$ cat src/rtl/seg_pkg.sv
// Shared constants and types for the multiplexed 8-digit seven-segment scanner.
package seg_pkg;

  localparam int unsigned N_DIG = 8;
  localparam int unsigned DIG_W = 4;

  // Active-low {g,f,e,d,c,b,a}, entry 15 first so that HEX_SEG[h] selects digit h.
  localparam logic [15:0][6:0] HEX_SEG = {
    7'h0E, 7'h06, 7'h21, 7'h46, 7'h03, 7'h08, 7'h10, 7'h00,
    7'h78, 7'h02, 7'h12, 7'h19, 7'h30, 7'h24, 7'h79, 7'h40
  };

  localparam logic [6:0] SEG_OFF = 7'h7F;

  typedef enum logic {
    ST_BLANK = 1'b0,
    ST_SHOW  = 1'b1
  } scan_state_e;

endpackage

$ cat src/rtl/seg_scan_driver_if.sv
// Display-word load channel: valid/ready handshake carrying digits, points and zero suppression.
interface seg_scan_driver_if;
  import seg_pkg::*;

  logic                     load_valid;
  logic                     load_ready;
  logic [N_DIG*DIG_W-1:0]   load_data;
  logic [N_DIG-1:0]         load_dp;
  logic                     load_lz;

  modport master (
    output load_valid, load_data, load_dp, load_lz,
    input  load_ready
  );

  modport slave (
    input  load_valid, load_data, load_dp, load_lz,
    output load_ready
  );

endinterface

$ cat src/rtl/seg_hex_decode.sv
// Combinational hex digit to active-low seven-segment pattern.
module seg_hex_decode
  import seg_pkg::*;
(
  input  logic [DIG_W-1:0] hex,
  output logic [6:0]       seg
);

  always_comb begin
    seg = HEX_SEG[hex];
  end

endmodule

$ cat src/rtl/seg_scan_driver.sv
// Time-multiplexed 8-digit seven-segment driver with per-slot blanking and
// a shadow register that only updates the display at frame boundaries.
module seg_scan_driver
  import seg_pkg::*;
#(
  parameter int unsigned DIV   = 50000,
  parameter int unsigned BLANK = 100
) (
  input  logic                 clk,
  input  logic                 rst,
  seg_scan_driver_if.slave     load,
  output logic [N_DIG-1:0]     dig_sel,
  output logic [6:0]           seg,
  output logic                 dp_n,
  output logic                 frame_tick
);

  localparam int unsigned PW = (DIV > 1) ? $clog2(DIV) : 1;
  localparam int unsigned IW = $clog2(N_DIG);

  logic [PW-1:0]          presc_q, presc_d;
  logic [IW-1:0]          idx_q, idx_d;
  scan_state_e            state_q, state_d;

  logic                   pend_q, pend_d;
  logic [N_DIG*DIG_W-1:0] shd_data_q, shd_data_d;
  logic [N_DIG-1:0]       shd_dp_q, shd_dp_d;
  logic                   shd_lz_q, shd_lz_d;
  logic [N_DIG*DIG_W-1:0] act_data_q, act_data_d;
  logic [N_DIG-1:0]       act_dp_q, act_dp_d;
  logic                   act_lz_q, act_lz_d;

  logic [N_DIG-1:0]       dig_sel_q, dig_sel_d;
  logic [6:0]             seg_q, seg_d;
  logic                   dp_n_q, dp_n_d;
  logic                   tick_q, tick_d;

  logic                   wrap;
  logic                   frame_wrap;
  logic                   accept;
  logic [DIG_W-1:0]       cur_hex;
  logic [6:0]             dec_seg;
  logic [N_DIG-1:0]       supp;
  logic                   zero_run;

  assign wrap       = (presc_q == PW'(DIV - 1));
  assign frame_wrap = wrap && (idx_q == IW'(N_DIG - 1));
  assign accept     = load.load_valid && !pend_q;
  assign load.load_ready = !pend_q;

  // Prescaler and digit index
  always_comb begin
    presc_d = wrap ? '0 : presc_q + 1'b1;
    idx_d   = wrap ? idx_q + 1'b1 : idx_q;
  end

  // Next-state: the state mirrors which side of BLANK the next prescaler value lands on
  always_comb begin
    state_d = state_q;
    unique case (state_q)
      ST_BLANK: if (presc_q == PW'(BLANK - 1)) state_d = ST_SHOW;
      ST_SHOW:  if (wrap)                     state_d = ST_BLANK;
      default:                                state_d = ST_BLANK;
    endcase
  end

  // Shadow accepts only while empty; it drains into the active word only at frame wrap
  always_comb begin
    pend_d     = pend_q;
    shd_data_d = shd_data_q;
    shd_dp_d   = shd_dp_q;
    shd_lz_d   = shd_lz_q;
    act_data_d = act_data_q;
    act_dp_d   = act_dp_q;
    act_lz_d   = act_lz_q;
    if (accept) begin
      pend_d     = 1'b1;
      shd_data_d = load.load_data;
      shd_dp_d   = load.load_dp;
      shd_lz_d   = load.load_lz;
    end
    if (frame_wrap && pend_q) begin
      pend_d     = 1'b0;
      act_data_d = shd_data_q;
      act_dp_d   = shd_dp_q;
      act_lz_d   = shd_lz_q;
    end
  end

  // Digit k is suppressed when it and every higher digit are zero; digit 0 never is
  always_comb begin
    zero_run = 1'b1;
    supp     = '0;
    for (int unsigned i = N_DIG - 1; i >= 1; i--) begin
      zero_run = zero_run && (act_data_q[i*DIG_W +: DIG_W] == '0);
      supp[i]  = act_lz_q && zero_run;
    end
  end

  assign cur_hex = act_data_q[idx_q*DIG_W +: DIG_W];

  seg_hex_decode u_hex_decode (
    .hex (cur_hex),
    .seg (dec_seg)
  );

  // Output decode, registered below for one cycle of latency to the pins
  always_comb begin
    dig_sel_d = '1;
    seg_d     = SEG_OFF;
    dp_n_d    = 1'b1;
    tick_d    = frame_wrap;
    if (state_q == ST_SHOW) begin
      dig_sel_d[idx_q] = 1'b0;
      seg_d            = supp[idx_q] ? SEG_OFF : dec_seg;
      dp_n_d           = !act_dp_q[idx_q];
    end
  end

  always_ff @(posedge clk or posedge rst) begin
    if (rst) begin
      presc_q    <= '0;
      idx_q      <= '0;
      state_q    <= ST_BLANK;
      pend_q     <= 1'b0;
      shd_data_q <= '0;
      shd_dp_q   <= '0;
      shd_lz_q   <= 1'b0;
      act_data_q <= '0;
      act_dp_q   <= '0;
      act_lz_q   <= 1'b0;
      dig_sel_q  <= '1;
      seg_q      <= SEG_OFF;
      dp_n_q     <= 1'b1;
      tick_q     <= 1'b0;
    end else begin
      presc_q    <= presc_d;
      idx_q      <= idx_d;
      state_q    <= state_d;
      pend_q     <= pend_d;
      shd_data_q <= shd_data_d;
      shd_dp_q   <= shd_dp_d;
      shd_lz_q   <= shd_lz_d;
      act_data_q <= act_data_d;
      act_dp_q   <= act_dp_d;
      act_lz_q   <= act_lz_d;
      dig_sel_q  <= dig_sel_d;
      seg_q      <= seg_d;
      dp_n_q     <= dp_n_d;
      tick_q     <= tick_d;
    end
  end

  assign dig_sel    = dig_sel_q;
  assign seg        = seg_q;
  assign dp_n       = dp_n_q;
  assign frame_tick = tick_q;

endmodule

$ cat src/flat_wrapper.sv
// flat-port wrapper written by rule: the top's interface ports become plain ports
module seg_scan_driver_flat import seg_pkg::*;
#(
  parameter int unsigned DIV   = 50000,
  parameter int unsigned BLANK = 100
)
  (clk, rst, dig_sel, seg, dp_n, frame_tick, load_load_valid, load_load_data, load_load_dp, load_load_lz, load_load_ready);
  seg_scan_driver_if load_i ();
  input  logic clk;
  input  logic rst;
  output logic [N_DIG-1:0] dig_sel;
  output logic [6:0] seg;
  output logic dp_n;
  output logic frame_tick;
  input wire logic [$bits(load_i.load_valid)-1:0] load_load_valid;
  input wire logic [$bits(load_i.load_data)-1:0] load_load_data;
  input wire logic [$bits(load_i.load_dp)-1:0] load_load_dp;
  input wire logic [$bits(load_i.load_lz)-1:0] load_load_lz;
  output wire logic [$bits(load_i.load_ready)-1:0] load_load_ready;
  assign load_i.load_valid = load_load_valid;
  assign load_i.load_data = load_load_data;
  assign load_i.load_dp = load_load_dp;
  assign load_i.load_lz = load_load_lz;
  assign load_load_ready = load_i.load_ready;
  seg_scan_driver #(.DIV(DIV), .BLANK(BLANK)) u_core (.clk(clk), .rst(rst), .load(load_i), .dig_sel(dig_sel), .seg(seg), .dp_n(dp_n), .frame_tick(frame_tick));
endmodule
$ cat config.mk
export PLATFORM = asap7
export DESIGN_NAME = seg_scan_driver_flat
export DESIGN_NICKNAME = d
export VERILOG_FILES = /design/src/rtl/seg_pkg.sv /design/src/rtl/seg_scan_driver_if.sv /design/src/rtl/seg_hex_decode.sv /design/src/rtl/seg_scan_driver.sv /design/src/flat_wrapper.sv
export SDC_FILE = /design/constraint.sdc
export NUM_CORES = 1
export LEC_CHECK = 0
export BUFFER_PORTS_ARGS = -buffer_cell BUFx2_ASAP7_75t_R
export CAP_MARGIN = 10
export CORE_ASPECT_RATIO = 1.25
export CORE_MARGIN = 1.2
export CORE_UTILIZATION = 45
export CORNER = TC
export CTS_CLUSTER_DIAMETER = 5
export DETAILED_ROUTE_END_ITERATION = 8
export PLACE_DENSITY = 0.7
export SLEW_MARGIN = 20
export SYNTH_ARGS = -nofsm -noshare
export SYNTH_HDL_FRONTEND = slang
export SYNTH_SLANG_ARGS = --single-unit
$ cat constraint.sdc
# times in ps, capacitances in fF
create_clock -name clk -period 640 [get_ports clk]
set_input_delay 128 -clock clk [delete_from_list [all_inputs] [get_ports clk]]
set_output_delay 128 -clock clk [all_outputs]
set_load 2 [all_outputs]
* After elaboration in Yosys (flattened, before gate mapping)
Memory sizes are Yosys's and may differ from the RTL's.
Cells that the tools add are included.
** Storage, ports and cells
- Flip-flop bits (word level) :: 120
- Output and inout port bits :: 18
- ROM bits :: 112
- Memories kept :: 1
** Operators by class
- Reductions and logical operators :: 27
- Shift operators :: 1
- Equality and inequality tests :: 3
- Order comparisons :: 3
- $add $sub $neg :: 2
- Bitwise gates (word level) :: 2
- Muxes and demuxes :: 17
** Memory list
- (name not given) :: words 16, width 7, read ports 1, clocked after memory_dff 0, wr ports 0, RTL line seg_hex_decode.sv:10 : seg = HEX_SEG[hex];
** Operators by type and width (number)
- indexed part select 32 x 6 -> 4 bit :: 1
- logical NOT 4 bit :: 7
- two-way mux 7 bit :: 3
- logical AND 1 bit :: 17
- adder 16 x 1 -> 16 bit (second input constant) :: 1
- equality test 16 bit (second input constant) :: 1
- equality test 16 x 7 -> 1 bit (second input constant) :: 1
- two-way mux 16 bit :: 1
- two-way mux 1 bit :: 8
- two-way mux 8 bit :: 1
- NOT 8 bit :: 1
- binary-select mux 1 bit (select 3 bit) :: 2
- < comparator 4 x 5 -> 1 bit (second input constant) :: 1
- < comparator 3 x 4 -> 1 bit (second input constant) :: 1
- adder 3 x 1 -> 3 bit (second input constant) :: 1
- demux 1 bit (select 3 bit) :: 1
- equality test 3 bit (second input constant) :: 1
- >= comparator 3 x 1 -> 1 bit (second input constant) :: 1
- logical NOT 1 bit :: 2
- case mux 1 bit (2 select lines) :: 1
- nonzero test 2 bit :: 1
- NOT 1 bit :: 1

* Depth between registers and ports, before layout
Gate-level depths: netlist of run 1.
- Word-level depth :: 12
- Mapped depth :: 8
- Gate-level depth less buffers :: 6

* Hierarchy
From an unflattened synthesis of run 1, not the netlist that was laid out.
** Second synthesis, totals
- Cells, all modules :: 615
- Area total of the unflattened synthesis :: 88.646 µm²
** Modules (own cells, without submodules)
- seg_scan_driver :: cells an instance 583, times used 1, area each 85.497 µm²
- seg_hex_decode :: cells an instance 32, times used 1, area each 3.149 µm²

* Worst setup path before layout of run 1
Ideal clock, no wire load.
- Path kind :: register to register
- Start point :: register u_core.presc_q[4]
- End point :: register u_core.presc_q[13]
- Path buffers :: 0
- Setup slack :: 296.0 ps
- Data required time :: 621.1 ps
- Data arrival time :: 325.2 ps
- Stages on the path, launching flop included :: 7
- Path through :: DFFASRHQNx1 OR5x1 OR4x1 OR3x2 OR3x1 OR2x2 XOR2x2
** On the way
- Cells in the longest elaborated chain, start to end :: 2
- Elaborated cells between the ends (all ways) :: 3
- Classes of those cells :: add/sub (1); eq/ne (1); mux (1)
** Ends and longest elaborated chain
- start: declaration :: RTL line seg_scan_driver.sv:21 : logic [PW-1:0] presc_q, presc_d;
- start signal: assignment :: RTL line seg_scan_driver.sv:137 : presc_q <= presc_d;
- adder 16 x 1 -> 16 bit / equality test 16 bit (equally long branches) :: RTL line seg_scan_driver.sv:53, seg_scan_driver.sv:46
- two-way mux 16 bit * :: RTL line seg_scan_driver.sv:53 : presc_d = wrap ? '0 : presc_q + 1'b1;
- via u_core.presc_d[13] :: RTL line seg_scan_driver.sv:21
The timed path passes the listed nets; every way through them passes the cells marked *.
A chain may end at the register's enable or synchronous reset.

* Final worst setup path of run 1
- Start point :: register u_core.idx_q[0]
- End point :: register u_core.seg_q[3] (netlist: u_core.seg[3])
** On the way
- Cells in the longest elaborated chain, start to end :: 5
- Elaborated cells between the ends (all ways) :: 7
- Classes of those cells :: shift (1); mux (5); memory (1)
** Ends and longest elaborated chain
- start: declaration :: RTL line seg_scan_driver.sv:22 : logic [IW-1:0] idx_q, idx_d;
- start signal: assignment :: RTL line seg_scan_driver.sv:138 : idx_q <= idx_d;
- indexed part select 32 x 6 -> 4 bit :: RTL line seg_scan_driver.sv:100 : assign cur_hex = act_data_q[idx_q*DIG_W +: DIG_W];
- memory read (16 x 7 bit)
- two-way mux 7 bit (implied by the code) :: RTL line seg_hex_decode.sv:10
- two-way mux 7 bit * :: RTL line seg_scan_driver.sv:115 : seg_d = supp[idx_q] ? SEG_OFF : dec_seg;
- two-way mux 7 bit * :: RTL line seg_scan_driver.sv:113 : if (state_q == ST_SHOW) begin
- via u_core.seg_d[3] :: RTL line seg_scan_driver.sv:34 : logic [6:0] seg_q, seg_d;
- end signal: assignment :: RTL line seg_scan_driver.sv:148 : seg_q <= seg_d;
- end: declaration :: RTL line seg_scan_driver.sv:34
The timed path passes the listed nets; every way through them passes the cells marked *. The select of a mux whose other input is x is not followed.

==> results of run 1 <==
## sequential cells by signal, summed over array words and instances (netlist names), 3 cells and up
name	flops
u_core.shd_data_q	32
u_core.presc_q	16
u_core.shd_dp_q	8
u_core.act_dp_q	8
u_core.idx_q	3
u_core.act_data_q	32
u_core.dig_sel	8
u_core.seg	7
## cells in the mapped netlist, drive strengths merged
master and instances:
AOI211 2, OR4 9, OA211 10, OR2 6, XOR2 8, AO22 4, DFFASRHQN 120, TIEHI 1
XNOR2 4, AND2 65, OR3 14, AND3 10, OA21 46, NOR2 4, NAND2 55, OR5 4
AND4 11, AOI21 41, NOR3 1, INV 34, AOI22 1, AOI221 2, OAI21 4, AO21 21
BUF 31, AO31 3, AO221 7, NAND3 1, AND5 4
## cell families after synthesis
family          Yosys count  share of synthesized area (%)
simple gates            184                           19.9
compound gates          141                           19.1
flops                   120                           54.1
buf+inv                  65                           4.51
xor+xnor                 12                           2.29
other cells               1                         0.0520
## stage by stage
step / utilization [%] / std cells / setup slack [ps]
floorplan: - / 642 / 29.1
finish: 55.2 / 823 / 192
global placement: 51.9 / 788 / 186
global route: 55.2 / 823 / 182
detailed placement: 52.0 / 790 / 203
CTS: 54.9 / 821 / 199
## how the worst max path moves through the flow
stage                             to  cells past startpoint              start  slack, ps
2_1_floorplan      u_core.dig_sel[0]                      1                rst         29
3_3_place_gp   u_core.act_data_q[21]                      6  u_core.presc_q[0]        186
3_5_place_dp           u_core.seg[3]                      6    u_core.idx_q[0]        203
4_1_cts                u_core.seg[3]                      6    u_core.idx_q[0]        199
5_1_grt                u_core.seg[3]                      6    u_core.idx_q[0]        182
6_report               u_core.seg[3]                      6    u_core.idx_q[0]        192
## layout by cell type (no fill, tap or decap), types with 2 or more instances in the layout
| cell type | instances |
|---|---|
| INVx3 | 3 |
| AO221x1 | 7 |
| AOI211x1 | 2 |
| OR5x1 | 4 |
| XOR2x2 | 8 |
| AOI21x1 | 41 |
| AO21x1 | 21 |
| NOR2x1 | 4 |
| DFFASRHQNx1 | 120 |
| BUFx8 | 2 |
| TIEHIx1 | 120 |
| AOI221x1 | 2 |
| INVx4 | 5 |
| AND2x2 | 65 |
| BUFx2 | 61 |
| OR2x2 | 6 |
| BUFx16f | 2 |
| XNOR2x2 | 4 |
| OR4x1 | 9 |
| AO22x1 | 4 |
| OR3x1 | 13 |
| OA21x2 | 46 |
| AND5x1 | 4 |
| BUFx10 | 20 |
| AND3x1 | 10 |
| AO31x2 | 3 |
| AND4x1 | 11 |
| OAI21x1 | 4 |
| INVx1 | 32 |
| OA211x2 | 10 |
| BUFx6f | 5 |
| NAND2x1 | 55 |
## layout make-up
type                            count  area, um2
Timing Repair Buffer               69       5.90
Tap cell                          112       3.27
Clock buffer                       23       4.53
Clock inverter                      8      0.700
Multi-Input combinational cell    337       34.8
Fill cell                         952       82.2
Tie cell                          120       5.25
Inverter                           34       1.53
Sequential cell                   120       45.5
## power groups by stage
stage          clock [mW]  sequential [mW]  combinational, mW
3_5_place_dp            0            0.182             0.0314
6_report            0.245            0.178             0.0328
3_3_place_gp            0            0.182             0.0309
4_1_cts             0.248            0.178             0.0315
5_1_grt             0.255            0.179             0.0352
2_1_floorplan           0            0.181             0.0248
## layer usage
layer	vias up	part of all wire [%]	GRT usage, %
M2	2947	36	15.1
M1	2014	-	-
M7	-	0	0
M6	0	0	0
M3	216	55	15.1
M5	0	3.5	2.41
M4	55	6.2	2.28
==> results.cfg, run 1 <==
[cells_and_area]
area_delta_synth_final_pct = 20.6
fin_nets = 743
drive_gt1_share_pct = 34.5
num_antenna_cells = 0
final_area_um2 = 101

[global_routing]
grt_pass1_wl_um = 2440
grt_pass1_vias = 5095
grt_max_degree = 83
track_usage_pct = 7.13
grt_overflow_total = 0

[synthesis]
yosysTopAreaCell = DFFASRHQNx1
yosysWarnings = 1
yosysTopAreaCellShare_pct = 54.1
syn_area_per_cell_um2 = 0.161
ys_types = 32
synth_cells = 523
ys_top_cells_by_area = DFFASRHQNx1, AND2x2, NAND2x1
synthesis.area_um2 = 84.1
seq_area_frac_synth_pct = 54.1
synth-seq-cells = 120

[cts]
clock_path_buffers = 2
postCtsSetupBuffers = 0
cts_tree = done
cts_buffers = 17
clock-sinks = 120
insertion_delay_ps = 84
cts-root-buf = BUFx4
cts_resized = 0
cts.clk_slew.worst_paths_ps = 14
ctsHoldBuffers = 0
h-tree-depth = 4

[setup_path]
arrival_ps = 510
critPathTopFamily = simple AND/OR/NAND/NOR gates
r2r_cells = 6
worst-path-buf-inv = 1
max_stage_delay_ps = 145
worstPathCellList = INVx2, OA211x2, OR3x1, NAND2x1, AND4x1, OR5x1
cp.required_ps = 702
crit_path_max_fanout = 26
r2r_end = u_core.seg[3]
end_kind = register
path_class = register to register
r2r_start = u_core.idx_q[0]
cp_slowest_cell = DFFASRHQNx1
start_kind = register
worst-r2r-setup-slack_ps = 192

[power]
p_per_area_nw_per_um2 = 4490
totalPowerFinal_uw = 456
p_int_uw = 337
p_sw_share_pct = 26.1
seq_power_share_pct = 39.0
p_comb_share_pct = 7.2
ir_drop_uv = 1810
p_sw_uw = 119
power_frac_clock_pct = 53.8
leakage_nw = 79.6

[floorplanning]
row_count = 56
ios = 62
die_w_um = 14.6
die_area_um2 = 259
initial_core_util_pct = 45.8
core_um2 = 184
die_y_um = 17.7

[detailed_routing]
drt-initial-drc-count = 191
vias = 5232
routed_wirelength_um = 1440
wl_m2_um = 513
routed_via_density = 6.36
route.detailed.drc = 0
dr.pass1.iters = 4
wl_per_cell_um = 1.75
wl_m4_um = 89
wl_m3_um = 791
final_antenna_net_count = 0

[place]
dpl.hpwl_um = 1030
gp_congestion = 0.546
io_buffers = 61
placed_cell_area_um2 = 95.6

[timing]
rsz0062_at_grt = no
fin_skew_ps = 6.78
worstMarginPinSlew_ps = 256
relSlewSlack_pct = 19.9
fmax_ghz = 2.23
layout_min_cycle_time_ps = 448
setup_tns_ps = 0
finalHoldWorstSlack_ps = 49.3
timing.final.hold_violations = 0
slew_viol_final = 0
period_share_pct = 70.1
finalSetupViolCount = 0

[worst_hold_path]
min_path_type = input port to async pin

[job]
cap_violations = 0

[run_status]
outcome = finished, final reports clean
(Power assumes the default switching activity.)
==> inputs of run 2 (changes only) <==
- PLACE_DENSITY: 0.7 -> 0.73
- clock period: 640 -> 367 ps (I/O delays scaled with it)
==> run 2 against run 1 <==
  * Die area did not move
  * First-iteration DRC count fell by 15%
  * Critical path depth rose by 2
  * Worst hold slack got worse by 38 ps
  * Combinational power rose by 70%
  * Cell area rose by 0.19%
  * Cell count rose by 0.85%
  * Register-to-register slack got worse by 180 ps
  * Highest routed layer unchanged
==> results.cfg, run 2 (synthesis gave the netlist of run 1 again) <==
[run_status]
outcome = finished, final reports clean

[cells_and_area]
fin_nets = 750
num_antenna_cells = 0
drive_gt1_share_pct = 35.1
fin_util_pct = 55.3
final_cell_mix = DFFASRHQNx1, TIEHIx1, AND2x2, BUFx2, NAND2x1
fillers = 936
top_regs = u_core.act_data_q (32), u_core.shd_data_q (32), u_core.presc_q (16)
multi_input_area_um2 = 34.8
final_area_um2 = 102
area_delta_synth_final_pct = 20.8
ff_latch_area_um2 = 45.5

[detailed_routing]
wl_per_cell_um = 1.77
vias = 5349
route.detailed.drc = 0
drt-initial-drc-count = 162
routed_wirelength_um = 1470
dr.pass1.iters = 3
final_antenna_net_count = 0
routed_via_density = 6.44

[timing]
fin_skew_ps = 7.68
period_share_pct = 97.1
finalSetupViolCount = 0
finalHoldWorstSlack_ps = 11.6
slew_viol_final = 0
setup_tns_ps = 0
timing.final.hold_violations = 0
relSlewSlack_pct = 43.4
worstMarginPinSlew_ps = 181
fmax_ghz = 2.81
layout_min_cycle_time_ps = 356
rsz0062_at_grt = no

[power]
leakage_nw = 80.7
ir_drop_uv = 2470
p_per_area_nw_per_um2 = 7630

[cts]
postCtsSetupBuffers = 0
cts.clk_slew.worst_paths_ps = 14
h-tree-depth = 4
insertion_delay_ps = 85
clock-sinks = 120
clock_path_buffers = 2
cts_tree = done
ctsHoldBuffers = 0
cts-root-buf = BUFx4
cts_buffers = 17
cts_resized = 0

[setup_path]
cp.required_ps = 443
arrival_ps = 432
path_class = register to register
crit_path_start = u_core.presc_q[0]
end_kind = register
r2r_start = u_core.presc_q[0]
crit_path_max_fanout = 41
start_kind = register

[job]
cap_violations = 0

[floorplanning]
row_count = 56
die_w_um = 14.6
initial_core_util_pct = 45.8
ios = 62
die_area_um2 = 259
die_y_um = 17.7
core_um2 = 184

[place]
gp_congestion = 0.539
placed_cell_area_um2 = 96.7
dpl.hpwl_um = 1060
io_buffers = 61

[worst_hold_path]
hp-start = load_load_data[22]
min_path_type = input port to register

[global_routing]
grt_max_degree = 50
track_usage_pct = 7.27
grt_pass1_wl_um = 2470
grt_overflow_total = 0
grt_pass1_vias = 5181
==> run 2: report_power, final <==
group / internal (mW) / switching, mW / leakage [nW]
Combinational: 0.0287 / 0.0272 / 53.2
Sequential: 0.295 / 0.0157 / 20.3
Clock: 0.245 / 0.165 / 7.11
Total: 0.568 / 0.208 / 80.7
==> run 2: layout make-up <==
cell class / instances / area share (%)
Tie cell: 120 / 5.16
Clock inverter: 9 / 0.774
Multi-Input combinational cell: 337 / 34.2
Clock buffer: 22 / 4.13
Sequential cell: 120 / 44.7
Tap cell: 112 / 3.21
Timing Repair Buffer: 76 / 6.24
Inverter: 34 / 1.51
==> run 2: final timing paths <==
kind                                          to  slack [ps]  cells after the start
setup / recovery           u_core.act_data_q[18]          11                      8
setup reg to reg           u_core.act_data_q[18]          11                      8
hold / removal             u_core.shd_data_q[22]          12                      2
max in group asynchronous     u_core.shd_dp_q[2]         216                      3
hold reg to reg            u_core.act_data_q[28]          55                      1
min in group asynchronous  u_core.shd_data_q[23]          22                      2
==> run 2: metal layers <==
| metal | GRT usage [%] | vias to the layer above | share of wire [%] | wire, um |
|---|---|---|---|---|
| M1 | - | 2028 | - | - |
| M2 | 14.9 | 3034 | 35 | 518 |
| M3 | 15.4 | 232 | 54 | 795 |
| M4 | 2.34 | 55 | 6.7 | 98 |
| M5 | 2.89 | 0 | 4.1 | 60 |
| M6 | 0 | 0 | 0 | 0 |
| M7 | 0 | - | 0 | 0 |
==> run 2: through the flow <==
stage                     power, mW  setup WS [ps]  instances
after floorplan               0.358           23.0        642
after global placement        0.371           32.2        799
after detailed placement      0.372           24.7        799
after CTS                     0.780           20.0        830
after global routing          0.797           9.14        830
final                         0.776           10.5        830
==> run 2: worst max-delay path, cell delays in order (launching register included) <==
cell and delay (ps):
DFFASRHQNx1 76, OR3x1 42, OR2x2 29, OR3x1 34, BUFx3 30, NOR3x1 26, AND3x1 31, BUFx10 31
AOI21x1 20
==> inputs of run 3 (changes only) <==
- CORE_UTILIZATION: 45 -> 47
- PLACE_DENSITY: 0.73 -> 0.75
==> run 3 against run 2 <==
  * Worst hold slack improved by 0.80 ps
  * Clock power rose by 4.9%
  * Cell count up 0.36%
  * Sequential share of layout area shrank 0.39 points
  * Largest cell class unchanged
  * Sequential power hardly changed
  * Register-to-register slack got worse by 4 ps
  * Global-route usage up 0.30 points
  * Clock skew decreased by 2.6 ps
  * Critical path depth did not move
  * Non-clock buffer count increased by 6
  * Sequential cell count did not move
  * Total power grew 2.6%
==> results.cfg, run 3 (synthesis gave the netlist of run 1 again) <==
[detailed_routing]
vias = 5287
routed_wirelength_um = 1470
dr.pass1.iters = 6
drt-initial-drc-count = 117
wl_m4_um = 101
routed_via_density = 6.35
final_antenna_net_count = 0
wl_m3_um = 786
route.detailed.drc = 0
wl_per_cell_um = 1.76
wl_m2_um = 525

[timing]
fin_skew_ps = 5.08
relSlewSlack_pct = 44.7
finalSetupViolCount = 0
finalHoldWorstSlack_ps = 12.4
timing.final.hold_violations = 0
rsz0062_at_grt = no
worstMarginPinSlew_ps = 177
period_share_pct = 98.2
fmax_ghz = 2.77
setup_tns_ps = 0
slew_viol_final = 0
layout_min_cycle_time_ps = 361
setup_slack_ps = 6.49

[place]
placed_cell_area_um2 = 96.9
gp_congestion = 0.578
io_buffers = 61
dpl.hpwl_um = 1080
place_inst = 801
preCtsSetupSlack_ps = 24.7

[cells_and_area]
fin_nets = 756
final_cell_mix = DFFASRHQNx1, TIEHIx1, AND2x2, BUFx2, NAND2x1
final_area_um2 = 103
drive_gt1_share_pct = 35.7
fin_cells = 833
num_antenna_cells = 0
top_regs = u_core.act_data_q (32), u_core.shd_data_q (32), u_core.presc_q (16)
fin_util_pct = 59.2
area_delta_synth_final_pct = 21.9

[global_routing]
grt_pass1_vias = 5194
grt_max_degree = 44
track_usage_pct = 7.57
grt_pass1_wl_um = 2470
grt_overflow_total = 0

[power]
leakage_nw = 81.6
ir_drop_uv = 2820
totalPowerFinal_uw = 796
p_per_area_nw_per_um2 = 7760

[cts]
cts_tree = done
cts_buffers = 17
insertion_delay_ps = 84
clock_path_buffers = 2
ctsHoldBuffers = 0
clock-sinks = 120
cts_resized = 0
cts.clk_slew.worst_paths_ps = 15
h-tree-depth = 4
postCtsSetupBuffers = 0
cts-root-buf = BUFx4

[job]
cap_violations = 0

[setup_path]
cp.required_ps = 441
end_kind = register
start_kind = register
path_class = register to register
arrival_ps = 434
crit_path_max_fanout = 41

[floorplanning]
die_w_um = 14.4
die_area_um2 = 249
ios = 62
initial_core_util_pct = 48.6
core_um2 = 173
die_y_um = 17.4
row_count = 54

[run_status]
outcome = finished, final reports clean

[worst_hold_path]
min_path_type = input port to register
[run 3: changes by cell type in the layout (fill, tap and decap cells not counted), sizes merged]
| cell | change |
|---|---|
| CKINVDC | +2 |
| BUF | +6 |
| INV | -1 |
[run 3: final timing paths]
kind,depth (start not counted),slack [ps],from,endpoint
max,8,6,u_core.presc_q[0],u_core.act_data_q[10]
min,2,12,load_load_dp[5],u_core.shd_dp_q[5]
max reg2reg,8,6,u_core.presc_q[0],u_core.act_data_q[10]
min reg2reg,1,56,u_core.shd_data_q[2],u_core.act_data_q[2]
max in group asynchronous,3,227,rst,u_core.act_dp_q[0]
min in group asynchronous,2,18,rst,u_core.act_data_q[23]
[run 3: area by class of cell]
class / instances / area (um2)
fillers: 878 / 70.6
flip-flops and latches: 120 / 45.5
multi-input cells: 337 / 34.8
repair buffers: 82 / 6.63
tie cells: 120 / 5.25
clock buffers: 22 / 4.33
well taps: 108 / 3.15
inverters: 34 / 1.53
clock inverters: 10 / 1.39
[run 3: report_power, final]
group | switching (mW) | total, mW | internal [mW]
sequential | 0.0159 | 0.310 | 0.294
combinational | 0.0272 | 0.0559 | 0.0287
clock | 0.173 | 0.430 | 0.257
[run 3: metal layers]
layer / global-route usage [%] / share of wire (%)
M7: 0 / 0
M6: 0 / 0
M5: 2.88 / 3.7
M4: 2.24 / 6.9
M3: 15.8 / 54
M2: 16.1 / 36
[run 3: worst max-delay path: stages, from the launching register on]
cell and delay [ps]:
DFFASRHQNx1 77, OR3x1 42, OR2x2 29, OR3x1 33, BUFx3 29, NOR3x1 25, AND3x1 31, BUFx6f 37
AOI21x1 20
